[src/rtl/scr_fault_pkg.sv]
// Shared constants for the SCR fault latch: channel map and default timing.
package scr_fault_pkg;

    localparam int NUM_CH         = 4;

    // Bit positions in o_alarm
    localparam int CH_FWD_STATE   = 0;
    localparam int CH_NEG_STATE   = 1;
    localparam int CH_FWD_BOD     = 2;
    localparam int CH_NEG_BOD     = 3;

    // Defaults sized for the 50 MHz board clock
    localparam int CONFIRM_N_DEF  = 3;
    localparam int TIMEOUT_DEF    = 1000000;
    localparam int BLINK_HALF_DEF = 12500000;

endpackage

[src/rtl/scr_fault_channel.sv]
// One fault channel: arm bit, saturating confirm counter and alarm latch.
// flush drops arm/count (forbid or clear); clr additionally drops the alarm.
module scr_fault_channel
    import scr_fault_pkg::*;
#(
    parameter int CONFIRM_N = CONFIRM_N_DEF
) (
    input  logic clk,
    input  logic rst_n,
    input  logic stb,
    input  logic flag,
    input  logic flush,
    input  logic clr,
    output logic alarm
);

    localparam logic [3:0] CNT_MAX = 4'(CONFIRM_N);

    logic       arm_q,   arm_d;
    logic [3:0] cnt_q,   cnt_d;
    logic       alarm_q, alarm_d;

    // Next state: clear beats everything, so a colliding strobe is discarded
    always_comb begin
        arm_d   = arm_q;
        cnt_d   = cnt_q;
        alarm_d = alarm_q;
        if (clr) begin
            arm_d   = 1'b0;
            cnt_d   = '0;
            alarm_d = 1'b0;
        end else if (flush) begin
            arm_d = 1'b0;
            cnt_d = '0;
        end else if (stb) begin
            if (!arm_q) begin
                // first strobe only arms: the detector result is stale here
                arm_d = 1'b1;
            end else if (flag) begin
                cnt_d = (cnt_q >= CNT_MAX) ? CNT_MAX : cnt_q + 4'd1;
                if (cnt_d == CNT_MAX) alarm_d = 1'b1;
            end else begin
                cnt_d = '0;
            end
        end
    end

    // State registers
    always_ff @(posedge clk or negedge rst_n) begin
        if (!rst_n) begin
            arm_q   <= 1'b0;
            cnt_q   <= '0;
            alarm_q <= 1'b0;
        end else begin
            arm_q   <= arm_d;
            cnt_q   <= cnt_d;
            alarm_q <= alarm_d;
        end
    end

    assign alarm = alarm_q;

endmodule

[src/rtl/scr_fault_latch.sv]
// SCR fault latch: synchronises trigger/forbid/clear pins, confirms detector
// flags per channel, drives a blinking alarm LED and a trigger-loss flag.
module scr_fault_latch
    import scr_fault_pkg::*;
#(
    parameter int CONFIRM_N  = CONFIRM_N_DEF,
    parameter int TIMEOUT    = TIMEOUT_DEF,
    parameter int BLINK_HALF = BLINK_HALF_DEF
) (
    input  logic              i_clk_50m,
    input  logic              i_rst_n,
    input  logic              i_signal_forward,
    input  logic              i_signal_negative,
    input  logic              i_signal_forbid,
    input  logic              i_clear,
    input  logic              i_SCR_forward_state,
    input  logic              i_SCR_negative_state,
    input  logic              i_SCR_forward_BOD,
    input  logic              i_SCR_negative_BOD,
    output logic [NUM_CH-1:0] o_alarm,
    output logic              o_alarm_any,
    output logic              o_led,
    output logic              o_trig_lost
);

    localparam int TW = $clog2(TIMEOUT + 1);
    localparam int BW = (BLINK_HALF > 1) ? $clog2(BLINK_HALF) : 1;

    // Pin bundle order: {clear, forbid, negative, forward}
    logic [3:0] meta_q, meta_d, sync_q, sync_d, prev_q, prev_d;
    logic       forbid, clr_edge, fwd_stb, neg_stb, flush;

    logic [NUM_CH-1:0] ch_stb, ch_flag, alarm;

    logic [TW-1:0] tcnt_q, tcnt_d;
    logic          lost_q, lost_d;
    logic [BW-1:0] bcnt_q, bcnt_d;
    logic          led_q, led_d, act_q, act_d, any;

    // Two-flop synchroniser plus one delay flop for edge detection
    always_comb begin
        meta_d = {i_clear, i_signal_forbid, i_signal_negative, i_signal_forward};
        sync_d = meta_q;
        prev_d = sync_q;
    end

    assign forbid   = sync_q[2];
    assign clr_edge = sync_q[3] & ~prev_q[3];
    assign fwd_stb  = sync_q[0] & ~prev_q[0] & ~forbid;
    assign neg_stb  = sync_q[1] & ~prev_q[1] & ~forbid;
    assign flush    = forbid | clr_edge;

    // Forward edges judge the negative-side result and vice versa
    always_comb begin
        ch_stb                = '0;
        ch_flag               = '0;
        ch_stb[CH_FWD_STATE]  = neg_stb;
        ch_stb[CH_NEG_STATE]  = fwd_stb;
        ch_stb[CH_FWD_BOD]    = fwd_stb;
        ch_stb[CH_NEG_BOD]    = neg_stb;
        ch_flag[CH_FWD_STATE] = i_SCR_forward_state;
        ch_flag[CH_NEG_STATE] = i_SCR_negative_state;
        ch_flag[CH_FWD_BOD]   = i_SCR_forward_BOD;
        ch_flag[CH_NEG_BOD]   = i_SCR_negative_BOD;
    end

    for (genvar g = 0; g < NUM_CH; g++) begin : g_ch
        scr_fault_channel #(.CONFIRM_N(CONFIRM_N)) u_ch (
            .clk   (i_clk_50m),
            .rst_n (i_rst_n),
            .stb   (ch_stb[g]),
            .flag  (ch_flag[g]),
            .flush (flush),
            .clr   (clr_edge),
            .alarm (alarm[g])
        );
    end

    assign any = |alarm;

    // Trigger-loss watchdog: held at zero while forbidden, saturates at TIMEOUT
    always_comb begin
        tcnt_d = tcnt_q;
        if (forbid || fwd_stb || neg_stb) tcnt_d = '0;
        else if (tcnt_q != TW'(TIMEOUT))  tcnt_d = tcnt_q + 1'b1;
        lost_d = (tcnt_q == TW'(TIMEOUT)) & ~forbid;
    end

    // LED blink: switch on right after the first alarm, then toggle each half period
    always_comb begin
        bcnt_d = '0;
        led_d  = 1'b0;
        act_d  = any;
        if (any) begin
            if (!act_q) begin
                led_d = 1'b1;
            end else if (bcnt_q == BW'(BLINK_HALF - 1)) begin
                led_d = ~led_q;
            end else begin
                led_d  = led_q;
                bcnt_d = bcnt_q + 1'b1;
            end
        end
    end

    // Registers
    always_ff @(posedge i_clk_50m or negedge i_rst_n) begin
        if (!i_rst_n) begin
            meta_q <= '0;
            sync_q <= '0;
            prev_q <= '0;
            tcnt_q <= '0;
            lost_q <= 1'b0;
            bcnt_q <= '0;
            led_q  <= 1'b0;
            act_q  <= 1'b0;
        end else begin
            meta_q <= meta_d;
            sync_q <= sync_d;
            prev_q <= prev_d;
            tcnt_q <= tcnt_d;
            lost_q <= lost_d;
            bcnt_q <= bcnt_d;
            led_q  <= led_d;
            act_q  <= act_d;
        end
    end

    assign o_alarm     = alarm;
    assign o_alarm_any = any;
    assign o_led       = led_q;
    assign o_trig_lost = lost_q;

endmodule

[config.mk]
export PLATFORM = ihp-sg13g2
export DESIGN_NAME = scr_fault_latch
export DESIGN_NICKNAME = d
export VERILOG_FILES = /design/src/rtl/scr_fault_pkg.sv /design/src/rtl/scr_fault_channel.sv /design/src/rtl/scr_fault_latch.sv
export SDC_FILE = /design/constraint.sdc
export NUM_CORES = 1
export LEC_CHECK = 0
export BUFFER_PORTS_ARGS = -buffer_cell sg13g2_buf_2
export CAP_MARGIN = 25
export CORE_UTILIZATION = 24
export CTS_BUF_LIST = sg13g2_buf_4
export DETAILED_ROUTE_END_ITERATION = 8
export MAX_ROUTING_LAYER = Metal4
export SYNTH_ARGS = -nofsm -noshare
export SYNTH_HDL_FRONTEND = slang
export SYNTH_HIERARCHICAL = 1
export SYNTH_SLANG_ARGS = --single-unit
[constraint.sdc]
create_clock -name i_clk_50m -period 1.5 [get_ports i_clk_50m]
set_input_delay 0.45 -clock i_clk_50m [delete_from_list [all_inputs] [get_ports i_clk_50m]]
set_output_delay 0.45 -clock i_clk_50m [all_outputs]
set_load 0.005 [all_outputs]
; ---- Yosys cells after proc, flatten, opt, wreduce, memory -nomap -nowiden
; Cells that the tools add are included.
; W data, S select, Z words.
[totals]
n_memories = 0
wordCells = 137
input_bits = 10
out_inout_bits = 7
regBits = 81
latch_bits = 0
ram_bits = 0
mem_bits_ro = 0
[op_classes]
n_reduce_logical = 26
mul = 0
shift = 0
n_addsub = 6
magnitude_cmp = 4
n_bitwise = 12
n_mux = 62
n_div = 0
n_eq_ne = 9
[op_table]
columns = op, count
row1 = $mux W4, 24
row2 = $mux W24, 3
row3 = $mux W20, 2
row4 = $mux W1, 33
row5 = $reduce_bool A2 Y1, 13
row6 = $add A24 B1 Y24 const B, 1
row7 = $eq A24 B24 Y1 const B, 1
row8 = $add A20 B1 Y20 const B, 1
row9 = $eq A20 B20 Y1 const B, 1
row10 = $ne A20 B20 Y1 const B, 1
row11 = $reduce_and A5 Y1, 4
row12 = $add A4 B1 Y4 const B, 4
row13 = $eq A4 B2 Y1 const B, 4
row14 = $ge A4 B2 Y1 const B, 4
row15 = $reduce_bool A3 Y1, 4
row16 = $and A1 B1 Y1, 6
row17 = $not A1 Y1, 5
row18 = $reduce_and A2 Y1, 2
row19 = $reduce_or A4 Y1, 1
row20 = $ne A3 B2 Y1 const B, 1
row21 = $logic_or A1 B1 Y1, 2
row22 = $ne A2 B2 Y1 const B, 1
row23 = $or A1 B1 Y1, 1

; ---- Logic depth before layout (Yosys ltp)
; Gate-level depths: netlist of the first run.
[depth]
ltp_word = 9
ltp_mapped = 7
ltp_nobuf = 5

; ---- Hierarchy
; Netlist of the first run, hierarchy kept.
[by_module_without_submodules]
columns = mod, n_inst, area_each_um2, seq_area_each_um2, cells_per_inst
row1 = scr_fault_latch, 1, 5162.0, 2841.4, 281
row2 = scr_fault_channel, 4, 324.8, 196.0, 19

; ---- Least setup slack after synthesis of the first run
; Ideal clock, no wire load.
[synth_timing]
path_kind = register to register
from = register bcnt_q[0]
to = register bcnt_q[22]
synth_period_minus_slack_ps = 1148
setup_slack_ps = 352
path_buffers = 2
t_required_ps = 1378
arrival_time_ps = 1026
stages_incl_launch_ff = 7
setup_ps = 122
path_cell_list = dfrbpq_1 > nand4_1 > or4_1 > buf_4 > buf_8 > nor3_2 > mux2_1
[synth_via]
elab_chain_len = 4
word_cells_on_any_way = 5
classes_between = 1 x add/sub / 1 x eq/ne / 3 x mux
[synth_rtl]
columns = item, line
row1 = start: declaration, scr_fault_latch.sv:37  ; logic [BW-1:0] bcnt_q, bcnt_d;
row2 = start signal: assignment, scr_fault_latch.sv:123  ; bcnt_q <= bcnt_d;
row3 = $add A24 B1 Y24 / $eq A24 B24 Y1 (equally long branches), "scr_fault_latch.sv:101, scr_fault_latch.sv:97"
row4 = $mux W24 *, scr_fault_latch.sv:97  ; end else if (bcnt_q == BW'(BLINK_HALF - 1)) begin
row5 = $mux W24 *, scr_fault_latch.sv:95  ; if (!act_q) begin
row6 = $mux W24 *, scr_fault_latch.sv:94  ; if (any) begin
row7 = named net bcnt_d[22], scr_fault_latch.sv:37
; The timed path passes the listed nets; every way through them passes the cells marked *.
; A chain may end at the register's enable or synchronous reset.

; ---- Worst setup path after layout of the first run
[layout_timing]
from = register bcnt_q[0]
to = register bcnt_q[20]
; The elaborated chain is that of the path after synthesis.

==> results.md, run 1 <==
* Status: finished with violations
* Failing checks: max-fanout violations
* Initial antenna violation count at 0
* DP HPWL at 7.30 mm
* TAP cells at 0
* Reg clk slew, reported paths at 0.04 ns
* Max-fanout violation count at 1
* Worst Skew at 0.0105 ns
* IO Count at 17
* Global placer's final weighted congestion at 0.585
* Vias in the first global route at 2683
* Total number of vias at 2712
* CTS Hold Bufs at 0
* Non-Filler Instances at 415
* Fill cells at 1809
* Clock Latency Late Sink at 0.29 ns
* Post-synthesis cell area at 6460 sq um
* Peak VDD IR at 3.36 mV
* Placed insts at 392
* Row count at 43
* Critical Path Max Stage Delay at 0.32 ns
* DRC at 0
* Cell count after synthesis at 357
* PwrDens at 518 nW/um^2
* Clk root buf: buf_4
* Initial Utilization at 24.3%
* Die W at 199 um
* Total CTS buffers at 17
* CP Launch Type: register
* CP Cell Sequence: nand4_1 -> or4_1 -> buf_2 -> or3_1 -> a221oi_1
* Setup TNS at 0 ns
* H-tree level count at 4
* Clk buf depth at 2
* Simple-gate share of the synthesized area at 28.9%
* Final hold violation count at 0
* Top_reg_cell synth: dfrbpq_1
* Largest net degree at the start of global routing at 17
* Share of layout cells above drive strength 1 at 11.1%
* First-pass GRT wire length at 16.1 mm
* Most common cell in the netlist: dfrbpq_1
* Mapped Nets at 367
* Yosys reg bits at 74
* Fin util at 26.4%
* YS warnings at 7
* Gr usage total at 4.76%
* Post-synthesis compound-gate area fraction at 6.54%
* Final WL at 9.91 mm
* Worst slew margin at 85.7%
* Fin crit period at 1.31 ns
* Reg2Reg Setup Slack at 0.19 ns
* Slew Viols, Final at 0
* Area grow syn2layout at 8.54%
* Kind of critical path: reg -> reg
* Max FO, Critical Path at 8
* Gr ovfl total at 0
* Clock sinks at 74
* Worst path slowest cell: or4_1
* Xor and xnor fraction of the mapped netlist area at 5.62%
* HP Class: reg -> reg
* Pre-antenna DRT Iters at 4
* Synth unique cells at 31
* Peak Freq at 765 MHz
* Post-Place Setup Slack at 0.216 ns
* Post-CTS Setup Repair Bufs at 0
* Final worst slack at 0.193 ns
* Req. time, crit path at 1.65 ns
* Post_cts resized at 0
* RSZ-0062 raised after global routing: false
* Max_cap viols at 0
* Worst setup EP type: register
* Area share of the largest cell type after synthesis at 56.1%
* Post-synth top cells: 74 x dfrbpq_1, 49 x nor2_1, 25 x nand3_1, 21 x nand2_1, 18 x o21ai_1
* Static Leakage at 1240 nW
* Avg WL per Cell at 23.9 um
* Largest area contributor in the netlist: dfrbpq_1
* Largest family of logic cells by synthesized area: simple AND/OR/NAND/NOR gates
* Ranking of synthesized cells by area: dfrbpq_1 56%, nor2_1 5.5%, nand3_1 3.5%, xor2_1 3.1%, or3_1 2.9%
* Ant diodes at 0
* Port bufs at 16
* Worst EP arrival at 1.46 ns
* Syn_area_per_cell at 18.1 sq um
* Iteration-0 DRC Markers at 126
* Die height at 199 um
* Nets at 421
* Final setup violation count at 0
* Worst-Margin Slew at 0.359 ns
* CTS tree: built
* Routed Antenna Nets at 0
* Die area at 39600 sq um
* Vias per cell at 6.53
* Seq/Total Area, Yosys at 56.1%
* Core ar. at 26600 sq um
* Fin crit share at 87.2%
* Multiplexer share of the synthesized area at 0.562%
==> worst max-delay path: cells and delay by family (launching register included) <==
family,cells,cell delay (ns)
DFF,1,0.24
buffers and inverters,1,0.14
and+or+nand+nor,3,0.66
AOI/OAI and AO/OA,1,0.13
==> metrics by stage <==
step | power, mW | cell area, sq um | hold slack [ns]
floorplan | 2.74 | 6460 | 0.184
global placement | 2.79 | 6730 | 0.184
detailed placement | 2.79 | 6730 | 0.185
CTS | 3.67 | 7010 | 0.197
global route | 3.75 | 7010 | 0.199
finish | 3.63 | 7010 | 0.196
==> per-layer routing <==
metal   vias to the layer above  GRT usage [%]  routed length [um]
Metal1                     1434              -                   -
Metal2                     1232           8.82                5580
Metal3                       46           5.30                4110
Metal4                        0              0                 219
Metal5                        -              -                   0
==> power by group <==
group          switching (mW)  internal, mW
Sequential            0.00778          2.67
Combinational          0.0508        0.0271
Clock                   0.448         0.424
Total                   0.507          3.12
==> final timing paths <==
path,endpoint,start,cells past startpoint
max in group asynchronous,tcnt_q[18]$_DFFE_PN0P_,i_rst_n,3
worst max-delay path,bcnt_q[20]$_DFF_PN0_,bcnt_q[0]$_DFF_PN0_,5
min in group asynchronous,g_ch[3].u_ch/cnt_q[0]$_DFFE_PN0P_,i_rst_n,1
worst min-delay path,prev_d[0]$_DFF_PN0_,meta_q[0]$_DFF_PN0_,0
worst max register to register,bcnt_q[20]$_DFF_PN0_,bcnt_q[0]$_DFF_PN0_,5
worst min register to register,prev_d[0]$_DFF_PN0_,meta_q[0]$_DFF_PN0_,0
==> area by class of cell <==
class	instances	area (sq um)	area share, %
clock buffer	17	247	3.52
timing repair buffer	45	372	5.30
sequential	74	3630	51.7
multi-input combinational	264	2690	38.3
clock inverter	6	32.7	0.466
inverter	9	49.0	0.699
==> flip-flops by register name, indices dropped and copies added, names as in the netlist <==
name / cells
g_ch.u_ch/cnt_q: 8
prev_q: 3
tcnt_q: 20
prev_d: 4
g_ch.u_ch/arm_q: 4
o_led: 1
meta_q: 4
act_q: 1
o_trig_lost: 1
g_ch.u_ch/alarm: 4
bcnt_q: 24
==> placed cells by master, fill, tap and decap left out, types with 3 or more instances in the layout <==
| cell type | n |
|---|---|
| dfrbpq_1 | 74 |
| nor2_1 | 49 |
| nand3_1 | 25 |
| buf_1 | 23 |
| nand2_1 | 21 |
| buf_2 | 21 |
| o21ai_1 | 18 |
| buf_4 | 18 |
| nand4_1 | 16 |
| inv_1 | 15 |
| or3_1 | 15 |
| xor2_1 | 14 |
| a21oi_1 | 13 |
| xnor2_1 | 11 |
| nor3_1 | 10 |
| a221oi_1 | 8 |
| nor4_1 | 8 |
| nand2b_1 | 8 |
| and2_1 | 7 |
| nor2b_1 | 7 |
| or4_1 | 6 |
| or2_1 | 6 |
| and4_1 | 5 |
| and2_2 | 4 |
| nand3b_1 | 3 |
| and3_1 | 3 |
==> cell families after synthesis <==
family	Yosys count
buf+inv	19
mux	2
xor+xnor	25
flops	74
compound gates	41
simple gates	196
Note: power is estimated with default switching activity, not from simulation.
==> inputs of run 2 (changes only) <==
--- a/config.mk
+++ b/config.mk
@@ -5,7 +5,7 @@
 export SDC_FILE = /design/constraint.sdc
 export NUM_CORES = 1
 export LEC_CHECK = 0
-export BUFFER_PORTS_ARGS = -buffer_cell sg13g2_buf_2
+export BUFFER_PORTS_ARGS = -buffer_cell sg13g2_buf_4
 export CAP_MARGIN = 25
 export CORE_UTILIZATION = 24
 export CTS_BUF_LIST = sg13g2_buf_4
==> run 2 against run 1 <==
The flow still finishes with violations (max-fanout violations); setup slack gained 0.0013 ns; routed wire length is 0.48% higher; first-iteration DRC count rose by 36%; combinational power up 6.8%; maximum frequency barely moved; hold slack improved by 0.00071 ns; clock skew barely moved; clock power is essentially flat; global-route usage up 0.20 points; register-to-register slack is essentially flat; sequential share of layout area decreased by 0.62 points; non-clock buffer count shrank 1; largest power group unchanged.
==> results.md, run 2 (synthesis gave the netlist of run 1 again) <==
* Critical Path End: o_alarm_any (was bcnt_q[20]$_DFF_PN0_)
* Worst R2R Start: bcnt_q[7]$_DFF_PN0_ (was bcnt_q[0]$_DFF_PN0_)
* Commonest non-fill, non-tap cell in the layout: dfrbpq_1 (unchanged)
* Routed Antenna Nets at 0 (unchanged)
* Worst-Margin Slew at 0.300 ns (was 0.359 ns)
* Clock sinks at 74 (unchanged)
* Setup TNS at 0 ns (unchanged)
* Core ar. at 26600 sq um (unchanged)
* Largest register FFs at 24 (unchanged)
* Fin crit period at 1.31 ns (about the same)
* Req. time, crit path at 1.05 ns (was 1.65 ns)
* First-pass GRT wire length at 16.8 mm (was 16.1 mm)
* CTS Hold Bufs at 0 (unchanged)
* Ant diodes at 0 (unchanged)
* Non-Filler Instances at 414 (was 415)
* Port bufs at 16 (unchanged)
* Max-fanout violation count at 1 (unchanged)
* Iteration-0 DRC Markers at 171 (was 126)
* R2R depth at 6 (was 5)
* Worst EP arrival at 0.86 ns (was 1.46 ns)
* Largest net degree at the start of global routing at 17 (unchanged)
* Fin crit share at 87.1% (was 87.2%)
* Global placer's final weighted congestion at 0.586 (was 0.585)
* RSZ-0062 raised after global routing: false (unchanged)
* Design Area, Final at 7100 sq um (was 7010 sq um)
* Peak VDD IR at 6.13 mV (was 3.36 mV)
* Max_cap viols at 0 (unchanged)
* Area grow syn2layout at 9.86% (was 8.54%)
* Kind of critical path: reg -> out (was reg -> reg)
* Reg2Reg Setup Slack at 0.20 ns (was 0.19 ns)
* Vias in the first global route at 2733 (was 2683)
* Reg clk slew, reported paths at 0.05 ns (was 0.04 ns)
* Gr ovfl total at 0 (unchanged)
* Crit path from: g_ch[3].u_ch/alarm$_DFFE_PN0P_ (was bcnt_q[0]$_DFF_PN0_)
* Worst Skew at 0.0109 ns (was 0.0105 ns)
* Worst slew margin at 88.0% (was 85.7%)
* DP Area at 6820 sq um (was 6730 sq um)
* Final WL at 9.96 mm (was 9.91 mm)
* Gr usage total at 4.95% (was 4.76%)
* Vias per cell at 6.60 (was 6.53)
* Reg with most FFs: bcnt_q (unchanged)
* PwrDens at 512 nW/um^2 (was 518 nW/um^2)
* Total CTS buffers at 17 (unchanged)
* Static Leakage at 1240 nW (about the same)
* Die W at 199 um (unchanged)
* Die area at 39600 sq um (unchanged)
* Final setup violation count at 0 (unchanged)
* Initial Utilization at 24.3% (unchanged)
* CTS tree: built (unchanged)
* H-tree level count at 4 (unchanged)
* Peak Freq at 766 MHz (was 765 MHz)
* Max FO, Critical Path at 4 (was 8)
* Commonest non-fill, non-tap cells in the layout: 74 x dfrbpq_1, 49 x nor2_1, 33 x buf_4 (was 74 x dfrbpq_1, 49 x nor2_1, 25 x nand3_1)
* Slew Viols, Final at 0 (unchanged)
* Nets at 420 (was 421)
* Avg WL per Cell at 24.1 um (was 23.9 um)
* CP Launch Type: register (unchanged)
* Clock Latency Late Sink at 0.29 ns (about the same)
* R2r endpoint: bcnt_q[16]$_DFF_PN0_ (was bcnt_q[20]$_DFF_PN0_)
* Worst setup EP type: primary output (was register)
* Placed insts at 391 (was 392)
* Die height at 199 um (unchanged)
* Total power at 3.63 mW (about the same)
* HP Class: reg -> reg (unchanged)
* Fin util at 26.7% (was 26.4%)
* Initial antenna violation count at 0 (unchanged)
* Failing checks: max-fanout violations (unchanged)
* TAP cells at 0 (unchanged)
* Status: finished with violations (unchanged)
* Clk buf depth at 2 (unchanged)
* Post-CTS Setup Repair Bufs at 0 (unchanged)
* Share of layout cells above drive strength 1 at 10.6% (was 11.1%)
* Largest regs: bcnt_q x24, tcnt_q x20, g_ch.u_ch/cnt_q x8 (unchanged)
* IO Count at 17 (unchanged)
* Post_cts resized at 0 (unchanged)
* Final hold violation count at 0 (unchanged)
* Pre-antenna DRT Iters at 4 (unchanged)
* Clk root buf: buf_4 (unchanged)
* Total number of vias at 2733 (was 2712)
* DP HPWL at 7.46 mm (was 7.30 mm)
* DRC at 0 (unchanged)
* Row count at 43 (unchanged)
[run 2: worst min-delay path by stage]
stage / startpoint / endpoint / slack (ns) / depth (start not counted)
2_1_floorplan: meta_q[0]$_DFF_PN0_ / prev_d[0]$_DFF_PN0_ / 0.18 / 0
3_3_place_gp: meta_q[3]$_DFF_PN0_ / prev_d[3]$_DFF_PN0_ / 0.19 / 0
3_5_place_dp: meta_q[0]$_DFF_PN0_ / prev_d[0]$_DFF_PN0_ / 0.19 / 0
4_1_cts: meta_q[0]$_DFF_PN0_ / prev_d[0]$_DFF_PN0_ / 0.20 / 0
5_1_grt: meta_q[3]$_DFF_PN0_ / prev_d[3]$_DFF_PN0_ / 0.20 / 0
6_report: meta_q[1]$_DFF_PN0_ / prev_d[1]$_DFF_PN0_ / 0.20 / 0
[run 2: layout make-up]
type,instances,area (sq um)
multi-input cells,264,2690
inverters,9,49.0
fillers,1789,19500
clock inverters,6,32.7
flip-flops and latches,74,3630
clock buffers,17,247
repair buffers,44,457
[run 2: through the flow]
step	setup slack, ns	hold WS (ns)
2_1_floorplan	0.352	0.184
3_3_place_gp	0.253	0.185
3_5_place_dp	0.224	0.185
4_1_cts	0.167	0.197
5_1_grt	0.0965	0.199
6_report	0.194	0.196
[run 2: layer usage]
layer / up-vias / GRT usage, % / wire length [um]
Metal5: - / - / 0
Metal4: 0 / 0.0336 / 262
Metal3: 61 / 5.45 / 4070
Metal2: 1237 / 9.24 / 5630
Metal1: 1435 / - / -
[run 2: worst max-delay path, cell delays in order (launching register included)]
cell      delay [ns]
dfrbpq_1        0.21
or4_1           0.26
buf_4           0.10
[run 2: where the power goes]
group	switching (mW)	internal, mW
logic	0.0504	0.0328
registers	0.00759	2.67
clock network	0.445	0.424
==> inputs of run 3 (changes only) <==
==> constraint.sdc (replaced) <==
create_clock -name i_clk_50m -period 1.5 [get_ports i_clk_50m]
set_input_delay 0.225 -clock i_clk_50m [delete_from_list [all_inputs] [get_ports i_clk_50m]]
set_output_delay 0.225 -clock i_clk_50m [all_outputs]
set_load 0.005 [all_outputs]
==> run 3 against run 2 <==
The flow still finishes with violations (max-fanout violations); final cell count rose by 1.7%; routed wire length decreased by 0.11%; setup slack got worse by 0.0030 ns; critical path type is now reg -> reg; critical endpoint is now bcnt_q[13]$_DFF_PN0_; largest power group unchanged.
==> results.md, run 3 (synthesis gave the netlist of run 1 again) <==
* Gr ovfl total at 0 (unchanged)
* First-pass GRT wire length at 16.7 mm (was 16.8 mm)
* Metal2 WL at 5.69 mm (was 5.63 mm)
* DP Area at 6840 sq um (was 6820 sq um)
* Die height at 199 um (unchanged)
* Total number of vias at 2782 (was 2733)
* TAP cells at 0 (unchanged)
* Req. time, crit path at 1.64 ns (was 1.05 ns)
* Max-fanout violation count at 1 (unchanged)
* Fill cells at 1792 (was 1789)
* Worst Skew at 0.00890 ns (was 0.0109 ns)
* CP Launch Type: register (unchanged)
* Critical Path Max Stage Delay at 0.32 ns (was 0.26 ns)
* Iteration-0 DRC Markers at 99 (was 171)
* R2R depth at 5 (was 6)
* Nets at 427 (was 420)
* Failing checks: max-fanout violations (unchanged)
* Setup TNS at 0 ns (unchanged)
* DRC at 0 (unchanged)
* Max_cap viols at 0 (unchanged)
* Reg with most FFs: bcnt_q (unchanged)
* Gr usage total at 4.91% (was 4.95%)
* WP buf/inv at 1 (unchanged)
* Kind of critical path: reg -> reg (was reg -> out)
* Static Leakage at 1240 nW (about the same)
* Final WL at 9.95 mm (was 9.96 mm)
* Worst-Margin Slew at 0.347 ns (was 0.300 ns)
* RSZ-0062 raised after global routing: false (unchanged)
* Worst slew margin at 86.2% (was 88.0%)
* Largest regs: bcnt_q x24, tcnt_q x20, g_ch.u_ch/cnt_q x8 (unchanged)
* Pre-antenna DRT Iters at 4 (unchanged)
* Vias per cell at 6.61 (was 6.60)
* Final hold violation count at 0 (unchanged)
* Worst EP arrival at 1.45 ns (was 0.86 ns)
* Routed Antenna Nets at 0 (unchanged)
* R2r endpoint: bcnt_q[13]$_DFF_PN0_ (was bcnt_q[16]$_DFF_PN0_)
* Hold Path End: g_ch[3].u_ch/alarm$_DFFE_PN0P_ (was prev_d[1]$_DFF_PN0_)
* HP Start: i_SCR_negative_BOD (was meta_q[1]$_DFF_PN0_)
* Global placer's final weighted congestion at 0.586 (about the same)
* Commonest non-fill, non-tap cell in the layout: dfrbpq_1 (unchanged)
* Status: finished with violations (unchanged)
* WHS Path Cells at 3 (was 0)
* H-tree level count at 4 (unchanged)
* Post-CTS Setup Repair Bufs at 0 (unchanged)
* Avg WL per Cell at 23.6 um (was 24.1 um)
* Share of layout cells above drive strength 1 at 10.2% (was 10.6%)
* Clk buf depth at 2 (unchanged)
* Slew Viols, Final at 0 (unchanged)
* Ant diodes at 0 (unchanged)
* Worst R2R Start: bcnt_q[0]$_DFF_PN0_ (was bcnt_q[7]$_DFF_PN0_)
* Clock sinks at 74 (unchanged)
* Largest register FFs at 24 (unchanged)
* DR WL Metal4 at 207 um (was 262 um)
* Die W at 199 um (unchanged)
* CP top delay family: simple AND/OR/NAND/NOR gates (unchanged)
* DR WL Metal3 at 4.06 mm (was 4.07 mm)
* Commonest non-fill, non-tap cells in the layout: 74 x dfrbpq_1, 49 x nor2_1, 33 x buf_4 (unchanged)
* Fin crit period at 1.31 ns (about the same)
* Total CTS buffers at 17 (unchanged)
* Final setup violation count at 0 (unchanged)
* Row count at 43 (unchanged)
* Peak Freq at 764 MHz (was 766 MHz)
* Worst path slowest cell: nor4_1 (was or4_1)
* Clock Latency Late Sink at 0.28 ns (was 0.29 ns)
* Clk root buf: buf_4 (unchanged)
* Design Area, Final at 7180 sq um (was 7100 sq um)
* Reg clk slew, reported paths at 0.05 ns (about the same)
* Core ar. at 26600 sq um (unchanged)
* CTS tree: built (unchanged)
* HP Class: in -> reg (was reg -> reg)
* Total power at 3.63 mW (about the same)
* WHS at 0.125 ns (was 0.196 ns)
* Die area at 39600 sq um (unchanged)
* CP Cell Sequence: nand4_1 -> buf_1 -> nor4_1 -> nand3_1 -> a221oi_1 (was or4_1 -> buf_4)
* Reg2Reg Setup Slack at 0.19 ns (was 0.20 ns)
* Port bufs at 16 (unchanged)
* Fin crit share at 87.3% (was 87.1%)
* Initial antenna violation count at 0 (unchanged)
* DP HPWL at 7.57 mm (was 7.46 mm)
* IO Count at 17 (unchanged)
* Vias in the first global route at 2817 (was 2733)
* Worst setup EP type: register (was primary output)
* Largest net degree at the start of global routing at 17 (unchanged)
* Initial Utilization at 24.3% (unchanged)
* Max FO, Critical Path at 6 (was 4)
* Peak VDD IR at 3.80 mV (was 6.13 mV)
* Area grow syn2layout at 11.2% (was 9.86%)
* PwrDens at 506 nW/um^2 (was 512 nW/um^2)
-- run 3: cell count changes in the layout (fill, tap and decap cells not counted), sizes merged --
cell / delta
dlygate4sd3: +4
buf: +3
-- run 3: metrics by stage --
step	cells	setup WS, ns	util, %
floorplan	357	0.352	-
global placement	394	0.251	25.7
detailed placement	394	0.199	25.7
CTS	417	0.187	26.8
global route	421	0.0936	27.0
finish	421	0.191	27.0
-- run 3: area by class of cell --
type / count / area, sq um / area share [%]
clock buffers: 17 / 247 / 3.44
clock inverters: 6 / 32.7 / 0.455
inverters: 9 / 49.0 / 0.682
multi-input cells: 264 / 2690 / 37.4
flip-flops and latches: 74 / 3630 / 50.5
repair buffers: 51 / 543 / 7.55
-- run 3: routing by layer --
metal	track usage (%)	part of all wire, %	up-vias
Metal5	-	0	-
Metal4	0.0336	2.1	0
Metal3	5.36	41	54
Metal2	9.21	57	1279
Metal1	-	-	1449
-- run 3: how the worst max path moves through the flow --
stage | from | cells after the start | slack, ns | endpoint
floorplan | bcnt_q[0]$_DFF_PN0_ | 6 | 0.35 | bcnt_q[22]$_DFF_PN0_
global placement | bcnt_q[0]$_DFF_PN0_ | 6 | 0.25 | bcnt_q[16]$_DFF_PN0_
detailed placement | bcnt_q[0]$_DFF_PN0_ | 5 | 0.20 | bcnt_q[13]$_DFF_PN0_
CTS | bcnt_q[0]$_DFF_PN0_ | 5 | 0.19 | bcnt_q[13]$_DFF_PN0_
global route | bcnt_q[0]$_DFF_PN0_ | 6 | 0.09 | bcnt_q[16]$_DFF_PN0_
finish | bcnt_q[0]$_DFF_PN0_ | 5 | 0.19 | bcnt_q[13]$_DFF_PN0_
-- run 3: timing repair --
item	in CTS	in global routing
gates resized for setup	0	0
hold buffers	0	4
endpoints found under the hold margin	0	4
-- run 3: power by group --
part | total [mW] | internal [mW] | switching [mW]
logic | 0.0908 | 0.0391 | 0.0516
registers | 2.68 | 2.67 | 0.00791
clock network | 0.861 | 0.424 | 0.436
total | 3.63 | 3.14 | 0.496
-- run 3: worst reg2reg max path, stage by stage (launching register included) --
cell and delay, ns:
dfrbpq_1 0.24, nand4_1 0.17, buf_1 0.13, nor4_1 0.32, nand3_1 0.16, a221oi_1 0.15
